This design was run with modified .lib files in place of the original ASAP7 PDK's. Gate delays, capacitances and power were changed (see the excerpt below), so these are not the results of the original ASAP7. The PDK's .lef, .gds and wire RC files are unchanged.

[src/rtl/hazard_pkg.sv]
// Shared types and defaults for the ID-stage hazard/stall sequencer.
package hazard_pkg;

    typedef enum logic {
        RUN   = 1'b0,
        FLUSH = 1'b1
    } state_t;

    localparam int REG_AW_DEF       = 5;
    localparam int FLUSH_CYCLES_DEF = 2;
    localparam int MEM_TIMEOUT_DEF  = 255;
    localparam int WAIT_W           = 8;

    typedef logic [WAIT_W-1:0] wait_cnt_t;

    function automatic wait_cnt_t wait_inc_sat(input wait_cnt_t c);
        return (c == '1) ? c : c + wait_cnt_t'(1);
    endfunction

endpackage

[src/rtl/hazard_detect.sv]
// Load-use comparator: the EX load's destination matches a source the ID instruction reads.
module hazard_detect
    import hazard_pkg::*;
#(
    parameter int REG_AW = REG_AW_DEF
) (
    input  logic [REG_AW-1:0] id_rs1,
    input  logic [REG_AW-1:0] id_rs2,
    input  logic              id_use_rs1,
    input  logic              id_use_rs2,
    input  logic              ex_mem_rd,
    input  logic [REG_AW-1:0] ex_rd,
    output logic              load_use
);

    // x0 is hardwired zero, so a load targeting it never creates a dependency
    assign load_use = ex_mem_rd && (ex_rd != '0) &&
                      ((id_use_rs1 && (id_rs1 == ex_rd)) ||
                       (id_use_rs2 && (id_rs2 == ex_rd)));

endmodule

[src/rtl/hazard_stall_ctrl.sv]
// Pipeline hazard/stall sequencer: load-use stalls, branch-flush bubbles, dmem-busy freeze.
// Optional macro STALL_CNT_EN adds a 32-bit bubble-cycle counter on stall_count.
module hazard_stall_ctrl
    import hazard_pkg::*;
#(
    parameter int REG_AW       = REG_AW_DEF,
    parameter int FLUSH_CYCLES = FLUSH_CYCLES_DEF,
    parameter int MEM_TIMEOUT  = MEM_TIMEOUT_DEF
) (
    input  logic              clk,
    input  logic              rst_n,
    input  logic [REG_AW-1:0] id_rs1,
    input  logic [REG_AW-1:0] id_rs2,
    input  logic              id_use_rs1,
    input  logic              id_use_rs2,
    input  logic              ex_mem_rd,
    input  logic [REG_AW-1:0] ex_rd,
    input  logic              ex_br_taken,
    input  logic              dmem_busy,
    output logic              mux_stall_sel,
    output logic              pc_write,
    output logic              if_id_write,
    output logic              if_id_flush,
    output logic              pipe_hold,
    output logic              mem_timeout_err,
    output logic [31:0]       stall_count
);

    localparam int FCW = (FLUSH_CYCLES > 1) ? $clog2(FLUSH_CYCLES) : 1;

    state_t         state, state_next;
    logic [FCW-1:0] flush_cnt, flush_cnt_next;
    wait_cnt_t      wait_cnt, wait_sat;
    logic           load_use;

    hazard_detect #(.REG_AW(REG_AW)) u_detect (
        .id_rs1     (id_rs1),
        .id_rs2     (id_rs2),
        .id_use_rs1 (id_use_rs1),
        .id_use_rs2 (id_use_rs2),
        .ex_mem_rd  (ex_mem_rd),
        .ex_rd      (ex_rd),
        .load_use   (load_use)
    );

    assign wait_sat = wait_inc_sat(wait_cnt);

    always_ff @(posedge clk or negedge rst_n) begin
        if (!rst_n) begin
            state           <= RUN;
            flush_cnt       <= '0;
            wait_cnt        <= '0;
            mem_timeout_err <= 1'b0;
        end else begin
            state     <= state_next;
            flush_cnt <= flush_cnt_next;
            wait_cnt  <= dmem_busy ? wait_sat : '0;
            if (dmem_busy && (wait_sat >= wait_cnt_t'(MEM_TIMEOUT)))
                mem_timeout_err <= 1'b1;
        end
    end

    // Priority: memory freeze, then flush/branch, then load-use
    always_comb begin
        state_next     = state;
        flush_cnt_next = flush_cnt;
        mux_stall_sel  = 1'b1;
        pc_write       = 1'b1;
        if_id_write    = 1'b1;
        if_id_flush    = 1'b0;
        pipe_hold      = 1'b0;

        if (dmem_busy) begin
            pipe_hold   = 1'b1;
            pc_write    = 1'b0;
            if_id_write = 1'b0;
        end else if (state == FLUSH) begin
            if_id_flush    = 1'b1;
            mux_stall_sel  = 1'b0;
            flush_cnt_next = flush_cnt - FCW'(1);
            if (flush_cnt == FCW'(1))
                state_next = RUN;
        end else if (ex_br_taken) begin
            if_id_flush   = 1'b1;
            mux_stall_sel = 1'b0;
            if (FLUSH_CYCLES > 1) begin
                state_next     = FLUSH;
                flush_cnt_next = FCW'(FLUSH_CYCLES - 1);
            end
        end else if (load_use) begin
            mux_stall_sel = 1'b0;
            pc_write      = 1'b0;
            if_id_write   = 1'b0;
        end
    end

`ifdef STALL_CNT_EN
    logic [31:0] stall_cnt_q;

    always_ff @(posedge clk or negedge rst_n) begin
        if (!rst_n)
            stall_cnt_q <= 32'd0;
        else if (!mux_stall_sel && !dmem_busy)
            stall_cnt_q <= stall_cnt_q + 32'd1;
    end

    assign stall_count = stall_cnt_q;
`else
    assign stall_count = 32'd0;
`endif

endmodule

[config.mk]
export PLATFORM = asap7
export DESIGN_NAME = hazard_stall_ctrl
export DESIGN_NICKNAME = d
export VERILOG_FILES = /design/src/rtl/hazard_pkg.sv /design/src/rtl/hazard_detect.sv /design/src/rtl/hazard_stall_ctrl.sv
export SDC_FILE = /design/constraint.sdc
export NUM_CORES = 1
export LEC_CHECK = 0
export BUFFER_PORTS_ARGS = -buffer_cell BUFx3_ASAP7_75t_R
export CORE_MARGIN = 1.2
export CORE_UTILIZATION = 45
export CORNER = WC
export CTS_BUF_LIST = BUFx8_ASAP7_75t_R
export CTS_CLUSTER_DIAMETER = 25
export DETAILED_ROUTE_END_ITERATION = 12
export PLACE_DENSITY = 0.8
export SYNTH_ARGS = -nofsm -noshare
export SYNTH_HDL_FRONTEND = slang
export SYNTH_SLANG_ARGS = --single-unit
export TNS_END_PERCENT = 20
export WC_NLDM_LIB_FILES = /design/modified/asap7sc7p5t_AO_RVT_SS_nldm_211120.lib /design/modified/asap7sc7p5t_INVBUF_RVT_SS_nldm_220122.lib /design/modified/asap7sc7p5t_OA_RVT_SS_nldm_211120.lib /design/modified/asap7sc7p5t_SIMPLE_RVT_SS_nldm_211120.lib /design/modified/asap7sc7p5t_SEQ_RVT_SS_nldm_220123.lib
[constraint.sdc]
# times in ps, capacitances in fF
create_clock -name clk -period 360 [get_ports clk]
set_input_delay 18 -clock clk [delete_from_list [all_inputs] [get_ports clk]]
set_output_delay 18 -clock clk [all_outputs]
set_load 2 [all_outputs]
[asap7_excerpts/config.mk]
# Some lines of asap7/config.mk
# The design's config.mk overrides what is set with ?=.
export DONT_USE_CELLS          = *x1p*_ASAP7* *xp*_ASAP7*
export DONT_USE_CELLS          += SDF* ICG*
export MIN_ROUTING_LAYER       ?= M2
export MIN_CLK_ROUTING_LAYER   ?= M4
export MAX_ROUTING_LAYER       ?= M7
[asap7_excerpts/tech.lef]
# Some lines of asap7/lef/asap7_tech_1x_201209.lef
LAYER M1
  TYPE ROUTING ;
  DIRECTION VERTICAL ;
  PITCH 0.036 ;
  WIDTH 0.018 ;
END M1
LAYER M2
  TYPE ROUTING ;
  DIRECTION HORIZONTAL ;
  WIDTH 0.018 ;
  PITCH 0.045 0.036 ;
END M2
LAYER M3
  TYPE ROUTING ;
  DIRECTION VERTICAL ;
  PITCH 0.036 ;
  WIDTH 0.018 ;
END M3
LAYER M4
  TYPE ROUTING ;
  DIRECTION HORIZONTAL ;
  PITCH 0.048 ;
  WIDTH 0.024 ;
END M4
LAYER M5
  TYPE ROUTING ;
  DIRECTION VERTICAL ;
  PITCH 0.048 ;
  WIDTH 0.024 ;
END M5
LAYER M6
  TYPE ROUTING ;
  DIRECTION HORIZONTAL ;
  PITCH 0.064 ;
  WIDTH 0.032 ;
END M6
LAYER M7
  TYPE ROUTING ;
  DIRECTION VERTICAL ;
  PITCH 0.064 ;
  WIDTH 0.032 ;
  TYPE ROUTING ;
  DIRECTION VERTICAL ;
END M7
# Some lines of asap7/lef/asap7sc7p5t_28_R_1x_220121a.lef
SITE asap7sc7p5t
  CLASS CORE ;
  SIZE 0.054 BY 0.270 ;
END asap7sc7p5t
[asap7_excerpts/setRC.tcl]
# Some lines of asap7/setRC.tcl
# Resistance in kohm and capacitance in fF, per um of wire. Final timing uses extracted values instead.
set_layer_rc -layer M2 -resistance 4.62311E-02 -capacitance 1.84542E-01
set_layer_rc -layer M3 -resistance 3.63251E-02 -capacitance 1.53955E-01
set_layer_rc -layer M4 -resistance 2.03083E-02 -capacitance 1.89434E-01
set_layer_rc -layer M5 -resistance 1.93005E-02 -capacitance 1.71593E-01
set_layer_rc -layer M6 -resistance 1.18619E-02 -capacitance 1.76146E-01
set_layer_rc -layer M7 -resistance 1.25311E-02 -capacitance 1.47030E-01
set_wire_rc -signal -resistance 3.23151E-02 -capacitance 1.73323E-01
set_wire_rc -clock -resistance 5.13971E-02 -capacitance 1.44549E-01
[asap7_excerpts/modified/cells.lib]
/* Modified .lib (not the original ASAP7 values) */
/* An excerpt, not the whole library; the values are the modified ones that the flow read. Cells:
   for some kinds of gate, the type with the most total area after synthesis (run 1). Some cells of
   the worst setup path after synthesis (run 1) are included. Delay tables are given for some arcs
   of that path, cut to the rows and columns near its slews and loads. Of an arc's conditions, only
   those that set its delay on the path are kept. Further tables are examples, with their first few
   index points only. Units and nominal conditions, the same in each file, are given once. Other
   cells, attributes and tables are omitted. */
/* /design/modified/asap7sc7p5t_AO_RVT_SS_nldm_211120.lib (modified) */
library (asap7sc7p5t_AO_RVT_SS_nldm_211120) {
  delay_model : table_lookup;
  capacitive_load_unit (1,ff);
  leakage_power_unit : "1pW";
  time_unit : "1ps";
  voltage_unit : "1V";
  input_threshold_pct_fall : 50;
  input_threshold_pct_rise : 50;
  nom_voltage : 0.63;
  output_threshold_pct_fall : 50;
  output_threshold_pct_rise : 50;
  slew_lower_threshold_pct_fall : 10;
  slew_lower_threshold_pct_rise : 10;
  slew_upper_threshold_pct_fall : 90;
  slew_upper_threshold_pct_rise : 90;
  lu_table_template (delay_template_7x7_x1) {
    variable_1 : input_net_transition;
    variable_2 : total_output_net_capacitance;
  }
  cell (AO21x1_ASAP7_75t_R) {
    area : 0.08748;
    leakage_power () {
      value : 1308.37;
    }
    pin (Y) {
      direction : output;
      function : "(A1 * A2) + (B)";
      timing () {
        related_pin : "A1";
        timing_sense : positive_unate;
        timing_type : combinational;
        cell_rise (delay_template_7x7_x1) {
          index_1 ("5, 10");
          index_2 ("0.72, 1.44");
          values ( \
            "22.3227, 27.0728", \
            "23.465, 28.2179" \
          );
        }
      }
    }
    pin (A1) {
      direction : input;
      capacitance : 0.44762;
    }
    pin (A2) {
      direction : input;
      capacitance : 0.459579;
    }
    pin (B) {
      direction : input;
      capacitance : 0.460353;
    }
  }
}
/* /design/modified/asap7sc7p5t_INVBUF_RVT_SS_nldm_220122.lib (modified) */
library (asap7sc7p5t_INVBUF_RVT_SS_nldm_211120) {
  lu_table_template (delay_template_7x7_x1) {
    variable_1 : input_net_transition;
    variable_2 : total_output_net_capacitance;
  }
  power_lut_template (power_template_7x7_x1) {
    variable_1 : input_transition_time;
    variable_2 : total_output_net_capacitance;
  }
  cell (BUFx2_ASAP7_75t_R) {
    area : 0.0729;
    leakage_power () {
      value : 961.809;
    }
    pin (Y) {
      direction : output;
      function : "A";
      timing () {
        related_pin : "A";
        timing_sense : positive_unate;
        timing_type : combinational;
        cell_rise (delay_template_7x7_x1) {
          index_1 ("5, 10");
          index_2 ("1.44, 2.88");
          values ( \
            "25.6275, 31.19", \
            "27.6194, 33.2069" \
          );
        }
      }
      internal_power () {
        related_pin : "A";
        rise_power (power_template_7x7_x1) {
          index_1 ("5, 10");
          index_2 ("1.44, 2.88");
          values ( \
            "0.153366, 0.160352", \
            "0.151246, 0.157997" \
          );
        }
      }
    }
    pin (A) {
      direction : input;
      capacitance : 0.521695;
    }
  }
  cell (INVx1_ASAP7_75t_R) {
    area : 0.04374;
    leakage_power () {
      value : 403.08;
    }
    pin (Y) {
      direction : output;
      function : "!A";
      timing () {
        related_pin : "A";
        timing_sense : negative_unate;
        timing_type : combinational;
        cell_rise (delay_template_7x7_x1) {
          index_1 ("5, 10, 20");
          index_2 ("0.72, 1.44, 2.88");
          values ( \
            "10.0354, 14.7695, 24.1175", \
            "11.8226, 16.5894, 25.948", \
            "15.3621, 20.2291, 29.6088" \
          );
        }
      }
    }
    pin (A) {
      direction : input;
      capacitance : 0.578766;
    }
  }
}
/* /design/modified/asap7sc7p5t_OA_RVT_SS_nldm_211120.lib (modified) */
library (asap7sc7p5t_OA_RVT_SS_nldm_211120) {
  lu_table_template (delay_template_7x7_x1) {
    variable_1 : input_net_transition;
    variable_2 : total_output_net_capacitance;
  }
  cell (OA21x2_ASAP7_75t_R) {
    area : 0.10206;
    leakage_power () {
      value : 1896.72;
    }
    pin (Y) {
      direction : output;
      function : "(A1 * B) + (A2 * B)";
    }
    pin (A1) {
      direction : input;
      capacitance : 0.497615;
    }
    pin (A2) {
      direction : input;
      capacitance : 0.526636;
    }
    pin (B) {
      direction : input;
      capacitance : 0.51566;
    }
  }
  cell (OA22x2_ASAP7_75t_R) {
    area : 0.1458;
    pin (Y) {
      direction : output;
      function : "(A1 * B1) + (A1 * B2) + (A2 * B1) + (A2 * B2)";
      timing () {
        related_pin : "B1";
        timing_sense : positive_unate;
        timing_type : combinational;
        when : "(A1 * !A2 * !B2)";
        cell_fall (delay_template_7x7_x1) {
          index_1 ("20, 40");
          index_2 ("1.44, 2.88, 5.76");
          values ( \
            "35.5502, 40.1647, 47.5993", \
            "39.6231, 44.232, 51.6684" \
          );
        }
      }
    }
    pin (A1) {
      direction : input;
      capacitance : 0.490344;
    }
    pin (A2) {
      direction : input;
      capacitance : 0.527349;
    }
    pin (B1) {
      direction : input;
      capacitance : 0.446927;
    }
    pin (B2) {
      direction : input;
      capacitance : 0.49794;
    }
  }
}
/* /design/modified/asap7sc7p5t_SIMPLE_RVT_SS_nldm_211120.lib (modified) */
library (asap7sc7p5t_SIMPLE_RVT_SS_nldm_211120) {
  lu_table_template (delay_template_7x7_x1) {
    variable_1 : input_net_transition;
    variable_2 : total_output_net_capacitance;
  }
  power_lut_template (power_template_7x7_x1) {
    variable_1 : input_transition_time;
    variable_2 : total_output_net_capacitance;
  }
  cell (AND3x1_ASAP7_75t_R) {
    area : 0.08748;
    leakage_power () {
      value : 1251.47;
    }
    pin (Y) {
      direction : output;
      function : "(A * B * C)";
      timing () {
        related_pin : "A";
        timing_sense : positive_unate;
        timing_type : combinational;
        cell_rise (delay_template_7x7_x1) {
          index_1 ("5, 10, 20");
          index_2 ("0.72, 1.44, 2.88");
          values ( \
            "23.3014, 27.5402, 34.894", \
            "24.1809, 28.3948, 35.7696", \
            "26.1971, 30.4233, 37.7929" \
          );
        }
      }
    }
    pin (A) {
      direction : input;
      capacitance : 0.433448;
    }
    pin (B) {
      direction : input;
      capacitance : 0.403795;
    }
    pin (C) {
      direction : input;
      capacitance : 0.403171;
    }
  }
  cell (NAND2x1_ASAP7_75t_R) {
    area : 0.08748;
    leakage_power () {
      value : 693.532;
    }
    pin (Y) {
      direction : output;
      function : "(!A) + (!B)";
      timing () {
        related_pin : "B";
        timing_sense : negative_unate;
        timing_type : combinational;
        cell_rise (delay_template_7x7_x1) {
          index_1 ("10, 20, 40");
          index_2 ("0.72, 1.44, 2.88");
          values ( \
            "8.9351, 12.1045, 18.1523", \
            "11.2307, 14.2846, 20.3948", \
            "14.7875, 18.8081, 25.1024" \
          );
        }
      }
    }
    pin (A) {
      direction : input;
      capacitance : 0.749168;
    }
    pin (B) {
      direction : input;
      capacitance : 0.7488;
    }
  }
  cell (NOR2x1_ASAP7_75t_R) {
    area : 0.08748;
    leakage_power () {
      value : 1487.78;
    }
    pin (Y) {
      direction : output;
      function : "(!A * !B)";
      timing () {
        related_pin : "A";
        timing_sense : negative_unate;
        timing_type : combinational;
        cell_rise (delay_template_7x7_x1) {
          index_1 ("5, 10");
          index_2 ("0.72, 1.44, 2.88");
          values ( \
            "9.4824, 12.6445, 18.8996", \
            "10.5922, 13.7778, 20.0586" \
          );
        }
      }
    }
    pin (A) {
      direction : input;
      capacitance : 0.959009;
    }
    pin (B) {
      direction : input;
      capacitance : 0.974767;
    }
  }
  cell (OR4x1_ASAP7_75t_R) {
    area : 0.10206;
    leakage_power () {
      value : 692.077;
    }
    pin (Y) {
      direction : output;
      function : "(A) + (B) + (C) + (D)";
      timing () {
        related_pin : "D";
        timing_sense : positive_unate;
        timing_type : combinational;
        cell_fall (delay_template_7x7_x1) {
          index_1 ("10, 20, 40, 80");
          index_2 ("0.72, 1.44, 2.88");
          values ( \
            "49.2236, 54.5868, 63.1703", \
            "50.7492, 56.1195, 64.7003", \
            "53.458, 58.8345, 67.4087", \
            "58.1178, 63.5628, 72.1682" \
          );
        }
      }
    }
    pin (A) {
      direction : input;
      capacitance : 0.382252;
    }
    pin (B) {
      direction : input;
      capacitance : 0.351817;
    }
    pin (C) {
      direction : input;
      capacitance : 0.349039;
    }
    pin (D) {
      direction : input;
      capacitance : 0.362213;
    }
  }
  cell (OR5x1_ASAP7_75t_R) {
    area : 0.11664;
    pin (Y) {
      direction : output;
      function : "(A) + (B) + (C) + (D) + (E)";
      timing () {
        related_pin : "E";
        timing_sense : positive_unate;
        timing_type : combinational;
        cell_fall (delay_template_7x7_x1) {
          index_1 ("10, 20");
          index_2 ("0.72, 1.44");
          values ( \
            "61.0317, 67.0615", \
            "62.6564, 68.6755" \
          );
        }
      }
    }
    pin (A) {
      direction : input;
      capacitance : 0.33331;
    }
    pin (B) {
      direction : input;
      capacitance : 0.29997;
    }
    pin (C) {
      direction : input;
      capacitance : 0.298904;
    }
    pin (D) {
      direction : input;
      capacitance : 0.299787;
    }
    pin (E) {
      direction : input;
      capacitance : 0.325452;
    }
  }
  cell (TIEHIx1_ASAP7_75t_R) {
    area : 0.04374;
    leakage_power () {
      value : 0.789964;
    }
    pin (H) {
      direction : output;
      function : "1";
    }
  }
  cell (XNOR2x2_ASAP7_75t_R) {
    area : 0.16038;
    leakage_power () {
      value : 3345.56;
    }
    pin (Y) {
      direction : output;
      function : "(A * B) + (!A * !B)";
      timing () {
        related_pin : "A";
        timing_sense : positive_unate;
        timing_type : combinational;
        when : "B";
        cell_rise (delay_template_7x7_x1) {
          index_1 ("5, 10, 20");
          index_2 ("1.44, 2.88");
          values ( \
            "30.6146, 36.2645", \
            "31.8851, 37.5371", \
            "34.3892, 40.0308" \
          );
        }
      }
      internal_power () {
        related_pin : "B";
        when : "!A";
        rise_power (power_template_7x7_x1) {
          index_1 ("5, 10, 20");
          index_2 ("1.44, 2.88, 5.76");
          values ( \
            "0.614858, 0.62363, 0.632122", \
            "0.609232, 0.617819, 0.626344", \
            "0.603682, 0.61232, 0.620886" \
          );
        }
      }
    }
    pin (A) {
      direction : input;
      capacitance : 0.721753;
    }
    pin (B) {
      direction : input;
      capacitance : 0.687033;
    }
  }
}
/* /design/modified/asap7sc7p5t_SEQ_RVT_SS_nldm_220123.lib (modified) */
library (asap7sc7p5t_SEQ_RVT_SS_nldm_220123) {
  lu_table_template (delay_template_7x7) {
    variable_1 : input_net_transition;
    variable_2 : total_output_net_capacitance;
  }
  power_lut_template (passive_power_template_7x1) {
    variable_1 : input_transition_time;
  }
  cell (DFFASRHQNx1_ASAP7_75t_R) {
    area : 0.37908;
    leakage_power () {
      value : 2202.41;
    }
    pin (QN) {
      direction : output;
      function : "IQN";
      timing () {
        related_pin : "CLK";
        timing_sense : non_unate;
        timing_type : rising_edge;
        cell_fall (delay_template_7x7) {
          index_1 ("5, 10");
          index_2 ("2.88, 5.76");
          values ( \
            "88.3099, 105.777", \
            "89.8875, 107.343" \
          );
        }
      }
    }
    pin (CLK) {
      direction : input;
      capacitance : 0.420963;
      internal_power () {
        when : "(!D * !RESETN * !SETN * !QN)";
        rise_power (passive_power_template_7x1) {
          index_1 ("5, 10");
          values ( \
            "0.199532, 0.198054" \
          );
        }
      }
    }
    pin (D) {
      direction : input;
      capacitance : 0.511977;
    }
    pin (RESETN) {
      direction : input;
      capacitance : 0.682904;
    }
    pin (SETN) {
      direction : input;
      capacitance : 0.995618;
    }
    ff (IQN,IQNN) {
      clear : "!SETN";
      clocked_on : "CLK";
      next_state : "!D";
      preset : "!RESETN";
    }
  }
}
Results with the modified .lib:
# Use of the excerpt's cells after synthesis (run 1)
synth_cells_by_type:
  columns: ["cell_type", "count", "area_um2"]
  rows:
  - ["DFFASRHQNx1", 11, 4.170]
  - ["BUFx2", 36, 2.624]
  - ["XNOR2x2", 11, 1.764]
  - ["OA21x2", 8, 0.816]
  - ["NOR2x1", 7, 0.612]
  - ["OR4x1", 4, 0.408]
  - ["INVx1", 7, 0.306]
  - ["AND3x1", 3, 0.262]
  - ["AO21x1", 3, 0.262]
  - ["OR5x1", 2, 0.233]
  - ["NAND2x1", 2, 0.175]
  - ["OA22x2", 1, 0.146]
  - ["TIEHIx1", 1, 0.044]
  - ["types not in the excerpt (11)", 16, 1.618]
  - ["all cells", 112, 13.443]

# Cell delays on the worst setup path before layout (run 1)
# Ideal clock, no wire load.
synth_path_start:
  path_kind: "reg-to-reg"
  launch_clk_at_ps: 0.0
synth_arcs:
  columns: ["cell_type", "pins", "edges", "in_slew_ps", "fanout", "output_load_fF", "cell_delay_ps"]
  rows:
  - ["DFFASRHQNx1", "CLK->QN", "rise->fall", 0.0, 7, 3.75, 92.0]
  - ["OR4x1", "D->Y", "fall->fall", 58.0, 4, 2.36, 66.4]
  - ["OA22x2", "B1->Y", "fall->fall", 33.5, 1, 0.33, 34.7]
  - ["OR5x1", "E->Y", "fall->fall", 11.1, 1, 0.36, 58.2]
  - ["OR4x1", "D->Y", "fall->fall", 18.9, 1, 0.75, 50.8]
  - ["NAND2x1", "B->Y", "fall->rise", 19.3, 1, 0.51, 10.2]
synth_capture:
  arrival_time_ps: 312.3
  required_ps: 330.5
  path_slack_ps: 18.2

Results with the modified .lib:
==> results of run 1 <==
## area by class of cell
class,count,area [um2]
fillers,159,10.5
multi-input cells,55,6.18
flip-flops and latches,11,4.17
repair buffers,34,2.87
tie cells,43,1.88
well taps,38,1.11
clock buffers,3,0.525
inverters,8,0.379
clock inverters,1,0.0437
## path summary, 6_finish.rpt
check                           cells after the start             from  slack (ps)               to
worst max-delay path                                5      wait_cnt[2]          34  mem_timeout_err
max in group asynchronous                           3            rst_n         328      wait_cnt[1]
worst min-delay path                                3      ex_br_taken           4            state
worst max register to register                      5      wait_cnt[2]          34  mem_timeout_err
worst min register to register                      1  mem_timeout_err          63  mem_timeout_err
min in group asynchronous                           3            rst_n          11      wait_cnt[5]
## logic make-up (layout without fill, tap and decap cells)
| kind of cell | Yosys count | after routing | share of synthesized area (%) |
|---|---|---|---|
| flip-flops | 11 | 11 | 31.0 |
| other | 2 | 43 | 0.651 |
| XOR/XNOR | 12 | 12 | 14.3 |
| AO/OA/AOI/OAI | 15 | 15 | 11.7 |
| AND/OR/NAND/NOR | 28 | 28 | 20.0 |
| buffers and inverters | 44 | 46 | 22.3 |
## synthesized netlist by cell type (all sizes together)
| cell | number | area, um2 |
|---|---|---|
| BUF | 36 | 2.62 |
| DFFASRHQN | 11 | 4.17 |
| XNOR2 | 11 | 1.76 |
| INV | 8 | 0.379 |
| OA21 | 8 | 0.816 |
| NOR2 | 7 | 0.612 |
| OR4 | 4 | 0.408 |
| AND3 | 3 | 0.262 |
| AO21 | 3 | 0.262 |
| OR3 | 3 | 0.277 |
| AND2 | 2 | 0.175 |
| AND4 | 2 | 0.204 |
| NAND2 | 2 | 0.175 |
| OAI21 | 2 | 0.233 |
| OR2 | 2 | 0.175 |
| OR5 | 2 | 0.233 |
| AOI21 | 1 | 0.117 |
| NOR3 | 1 | 0.160 |
| OA22 | 1 | 0.146 |
| TIEHI | 1 | 0.0437 |
| TIELO | 1 | 0.0437 |
| XOR2 | 1 | 0.160 |
## worst max-delay path: stages, from the launching register on
cell,delay [ps]
DFFASRHQNx1,89
OR4x1,57
OA22x2,33
OR5x1,60
OR4x1,52
NAND2x1,11
## state kept, by name, summed over array words and instances, names as in the netlist
name	flops
flush_cnt	1
mem_timeout_err	1
wait_cnt	8
state	1
## through the flow
| step | util [%] | worst slack [ps] |
|---|---|---|
| global placement | 59.1 | 39.3 |
| global route | 61.9 | 28.5 |
| floorplan | - | 18.2 |
| CTS | 61.9 | 34.9 |
| detailed placement | 59.1 | 35.8 |
| finish | 61.9 | 34.3 |
## power by group through the flow
stage / Combinational, mW / Clock [mW] / Sequential, mW
after floorplan: 0.0290 / 0 / 0.0251
after global placement: 0.0327 / 0 / 0.0250
after detailed placement: 0.0332 / 0 / 0.0249
after CTS: 0.0336 / 0.0352 / 0.0248
after global routing: 0.0355 / 0.0368 / 0.0249
final: 0.0337 / 0.0349 / 0.0248
## placed cells by master (no fill, tap or decap), drive strengths merged, types with 4 or more instances in the layout
| master | count |
|---|---|
| TIELO | 32 |
| OR4 | 4 |
| NOR2 | 7 |
| INV | 9 |
| TIEHI | 11 |
| DFFASRHQN | 11 |
| OA21 | 8 |
| XNOR2 | 11 |
| BUF | 37 |
## layer usage
metal / global-route usage (%) / part of all wire [%] / up-vias
M1: - / - / 373
M6: 0 / 0 / 0
M5: 4.80 / 9.9 / 0
M4: 4.61 / 19 / 29
M3: 11.3 / 44 / 94
M2: 8.73 / 27 / 471
M7: 0 / 0 / -
## repair_timing
action / in CTS / in global routing
hold buffers: 3 / 0
endpoints found under the setup margin: 0 / 0
hold endpoints to repair: 15 / 0
gates resized for setup: 0 / 0
==> impl_metrics.tcl, run 1 <==
set metrics [dict create \
    ant_nets 0 \
    ys_seq_area_share_pct 31.0 \
    p_leak_nw 112 \
    setup_viol 0 \
    ir_drop_mv 2.84 \
    finalCritPeriodShare_pct 90.5 \
    insertion_delay_ps 63 \
    cts_setup_buffers 0 \
    synth_area_um2 13.4 \
    rows 19 \
    outcome "completed" \
    vias 967 \
    critPathMaxFanout 4 \
    netSwitchingPower_mw 0.0250 \
    wl_m4_um 53 \
    core_um2 27.7 \
    grt_util_all_layers_pct 5.89 \
    cts_root_buf "BUFx8" \
    ys_ff_latch 11 \
    die_w_um 7.87 \
    start_util_pct 48.5 \
    avgSynthCellArea_um2 0.120 \
    tns_ps 0 \
    grt_overflow 0 \
    max_slew_margin_pct 75.8 \
    cts_made_buffers 3 \
    portBuffers 27 \
    synth_cell_types 24 \
    grt_pass1_vias 1016 \
    via_per_inst 5.01 \
    wl_m2_um 74 \
    fmax_mhz 3070 \
    wl_per_cell_um 1.42 \
    m3_length_um 120 \
    die_height_um 7.87 \
    hold_viol 0 \
    stdcell_count 193 \
    cts_tree "done" \
    endpoint_kind "register" \
    drv_slew 0 \
    clock_power_share_pct 37.4 \
    dp_cells 186 \
    netlist_instances 112 \
    dr.pass1.iters 2 \
    synth_warnings 1 \
    intPower_mw 0.0683 \
    seq_power_share_pct 26.6 \
    antenna_cells 0 \
    finClkSkew_ps 1.70 \
    crit_type "register to register" \
    wl_um 274 \
    fin_crit_ps 326 \
    cts.clk_slew.worst_paths_ps 17 \
    drive_gt1_share_pct 41.3 \
    cap_violations 0 \
    route.detailed.drc 0 \
    cts_buffer_depth 2 \
    clock-sinks 11 \
    hold-worst-slack_ps 3.59 \
    power_density_nw_per_um2 5440 \
    top_level_ports 60 \
    place_area_um2 16.4 \
    switching_share_pct 26.8 \
    hp-class "primary input to register" \
    h-tree-depth 1 \
    dp_hpwl_um 243 \
    first_iter_violations 40 \
    fin_area_um2 17.2 \
    arrival_ps 365 \
    startpoint_type "register" \
    tightest_slew_ps 77.5 \
    grt_max_degree 12 \
    grt_setup_unrepaired "no" \
    place.gp.congestion 0.522 \
    die_area_um2 61.9 \
    power_mw 0.0934 \
    syn2layout_area_growth_pct 27.7 \
    grt_pass1_wl_um 439 \
    p_comb_share_pct 36.1 \
    layout.nets 178 \
    critPathRequiredTime_ps 399 \
]
Power figures use the tool's default switching activity.
==> run 2: changes to the inputs <==
--- a/config.mk
+++ b/config.mk
@@ -5,7 +5,7 @@
 export SDC_FILE = /design/constraint.sdc
 export NUM_CORES = 1
 export LEC_CHECK = 0
-export BUFFER_PORTS_ARGS = -buffer_cell BUFx3_ASAP7_75t_R
+export BUFFER_PORTS_ARGS = -buffer_cell BUFx2_ASAP7_75t_R
 export CORE_MARGIN = 1.2
 export CORE_UTILIZATION = 45
 export CORNER = WC
Results with the modified .lib:
==> impl_metrics.tcl, run 2 (synthesized netlist as in run 1, its figures left out) <==
set metrics [dict create \
    wl_um 278 \
    h-tree-depth 1 \
    finalCritPeriodShare_pct 91.6 \
    clock-sinks 11 \
    cts_resized 0 \
    n_fill_cell 162 \
    hold_viol 0 \
    route.detailed.drc 0 \
    multi_input_area_um2 6.18 \
    slowest_delay_ps 92 \
    layout.nets 178 \
    max_slew_margin_pct 76.4 \
    endpoint_kind "register" \
    top_level_ports 60 \
    path_cells "OR4x1, OA22x2, OR5x1, OR4x1, NAND2x1" \
    syn2layout_area_growth_pct 24.7 \
    finClkSkew_ps 1.79 \
    place.gp.congestion 0.522 \
    core_um2 27.7 \
    grt_pass1_vias 1046 \
    layout_common_cells "34 x BUFx2, 32 x TIELOx1, 11 x XNOR2x2, 11 x DFFASRHQNx1, 11 x TIEHIx1" \
    die_area_um2 61.9 \
    tns_ps 0 \
    seq_area_um2 4.17 \
    dr.pass1.iters 2 \
    critPathMaxFanout 4 \
    antenna_cells 0 \
    top_register "wait_cnt" \
    ant_nets 0 \
    cts_made_buffers 3 \
    drive_gt1_share_pct 41.3 \
    portBuffers 27 \
    fmax_mhz 3030 \
    fin_crit_ps 330 \
    grt_setup_unrepaired "no" \
    min_path_cells 3 \
    wl_m4_um 46 \
    setup_viol 0 \
    outcome "completed" \
    cpMaxStageDelayCell "DFFASRHQNx1" \
    reg2regPathDepth 5 \
    vias 954 \
    cts_root_buf "BUFx8" \
    crit_type "register to register" \
    grt_pass1_wl_um 446 \
    drv_slew 0 \
    critPathRequiredTime_ps 399 \
    ir_drop_mv 3.16 \
    cts_tree "done" \
    die_w_um 7.87 \
    insertion_delay_ps 63 \
    tightest_slew_ps 75.5 \
    largest_reg_flops 8 \
    via_per_inst 4.94 \
    wl_per_cell_um 1.44 \
    grt_overflow 0 \
    first_iter_violations 16 \
    wl_m2_um 85 \
    hp-class "primary input to register" \
    post-route-util_pct 60.5 \
    cap_violations 0 \
    cp_common_cell "OR4x1" \
    grt_max_degree 12 \
    rows 19 \
    cts.clk_slew.worst_paths_ps 18 \
    final_common_cell "BUFx2" \
    startpoint_type "register" \
    start_util_pct 48.5 \
    arrival_ps 369 \
    dp_hpwl_um 247 \
    grt_util_all_layers_pct 5.90 \
    cts_buffer_depth 2 \
    power_density_nw_per_um2 5460 \
    m3_length_um 119 \
    die_height_um 7.87 \
    p_leak_nw 105 \
]
-- run 2: cell count changes in the layout (fill, tap and decap cells not counted) --
cell / change
BUFx3: -27
BUFx2: +27
-- run 2: per-stage QoR --
stage	power, mW	setup WS, ps	hold slack [ps]	std cells	cell area [um2]
floorplan	0.0541	18.2	-6.01	153	15.2
global placement	0.0559	39.3	34.7	186	16.0
detailed placement	0.0564	32.7	35.8	186	16.0
CTS	0.0914	32.1	7.02	193	16.8
global route	0.0949	25.7	7.02	193	16.8
finish	0.0915	30.2	6.79	193	16.8
-- run 2: timing repair --
action / in CTS / in global routing
hold buffers: 3 / 0
endpoints found under the hold margin: 12 / 0
setup endpoints to repair: 0 / 0
setup buffers: 0 / 0
-- run 2: worst max-delay path: cells and delay by family (launching register included) --
family | cells | cell delay [ps]
and+or+nand+nor | 4 | 181
DFF | 1 | 92
AOI/OAI and AO/OA | 1 | 33
-- run 2: power by group --
part	switching [mW]	leakage [nW]	internal, mW
Sequential	0.00189	13.0	0.0230
Clock	0.00958	5.25	0.0251
Combinational	0.0134	87.0	0.0184
-- run 2: final timing paths --
check / from / end / slack, ps
max in group asynchronous: rst_n / wait_cnt[5] / 327
min in group asynchronous: rst_n / wait_cnt[1] / 12
max: wait_cnt[2] / mem_timeout_err / 30
min reg2reg: mem_timeout_err / mem_timeout_err / 63
max reg2reg: wait_cnt[2] / mem_timeout_err / 30
min: ex_br_taken / state / 7
-- run 2: area by class of cell --
cell class / instances / share of cell area [%]
tap: 38 / 6.61
timing repair buffer: 34 / 14.8
inverter: 8 / 2.26
multi-input combinational: 55 / 36.9
clock buffer: 3 / 3.13
tie: 43 / 11.2
sequential: 11 / 24.9
clock inverter: 1 / 0.261
-- run 2: metal layers --
layer	vias to the layer above	track usage [%]	share of wire [%]
M3	83	11.4	43
M2	472	9.56	31
M4	26	4.13	17
M1	373	-	-
M7	-	0	0
M5	0	4.31	9.7
M6	0	0	0
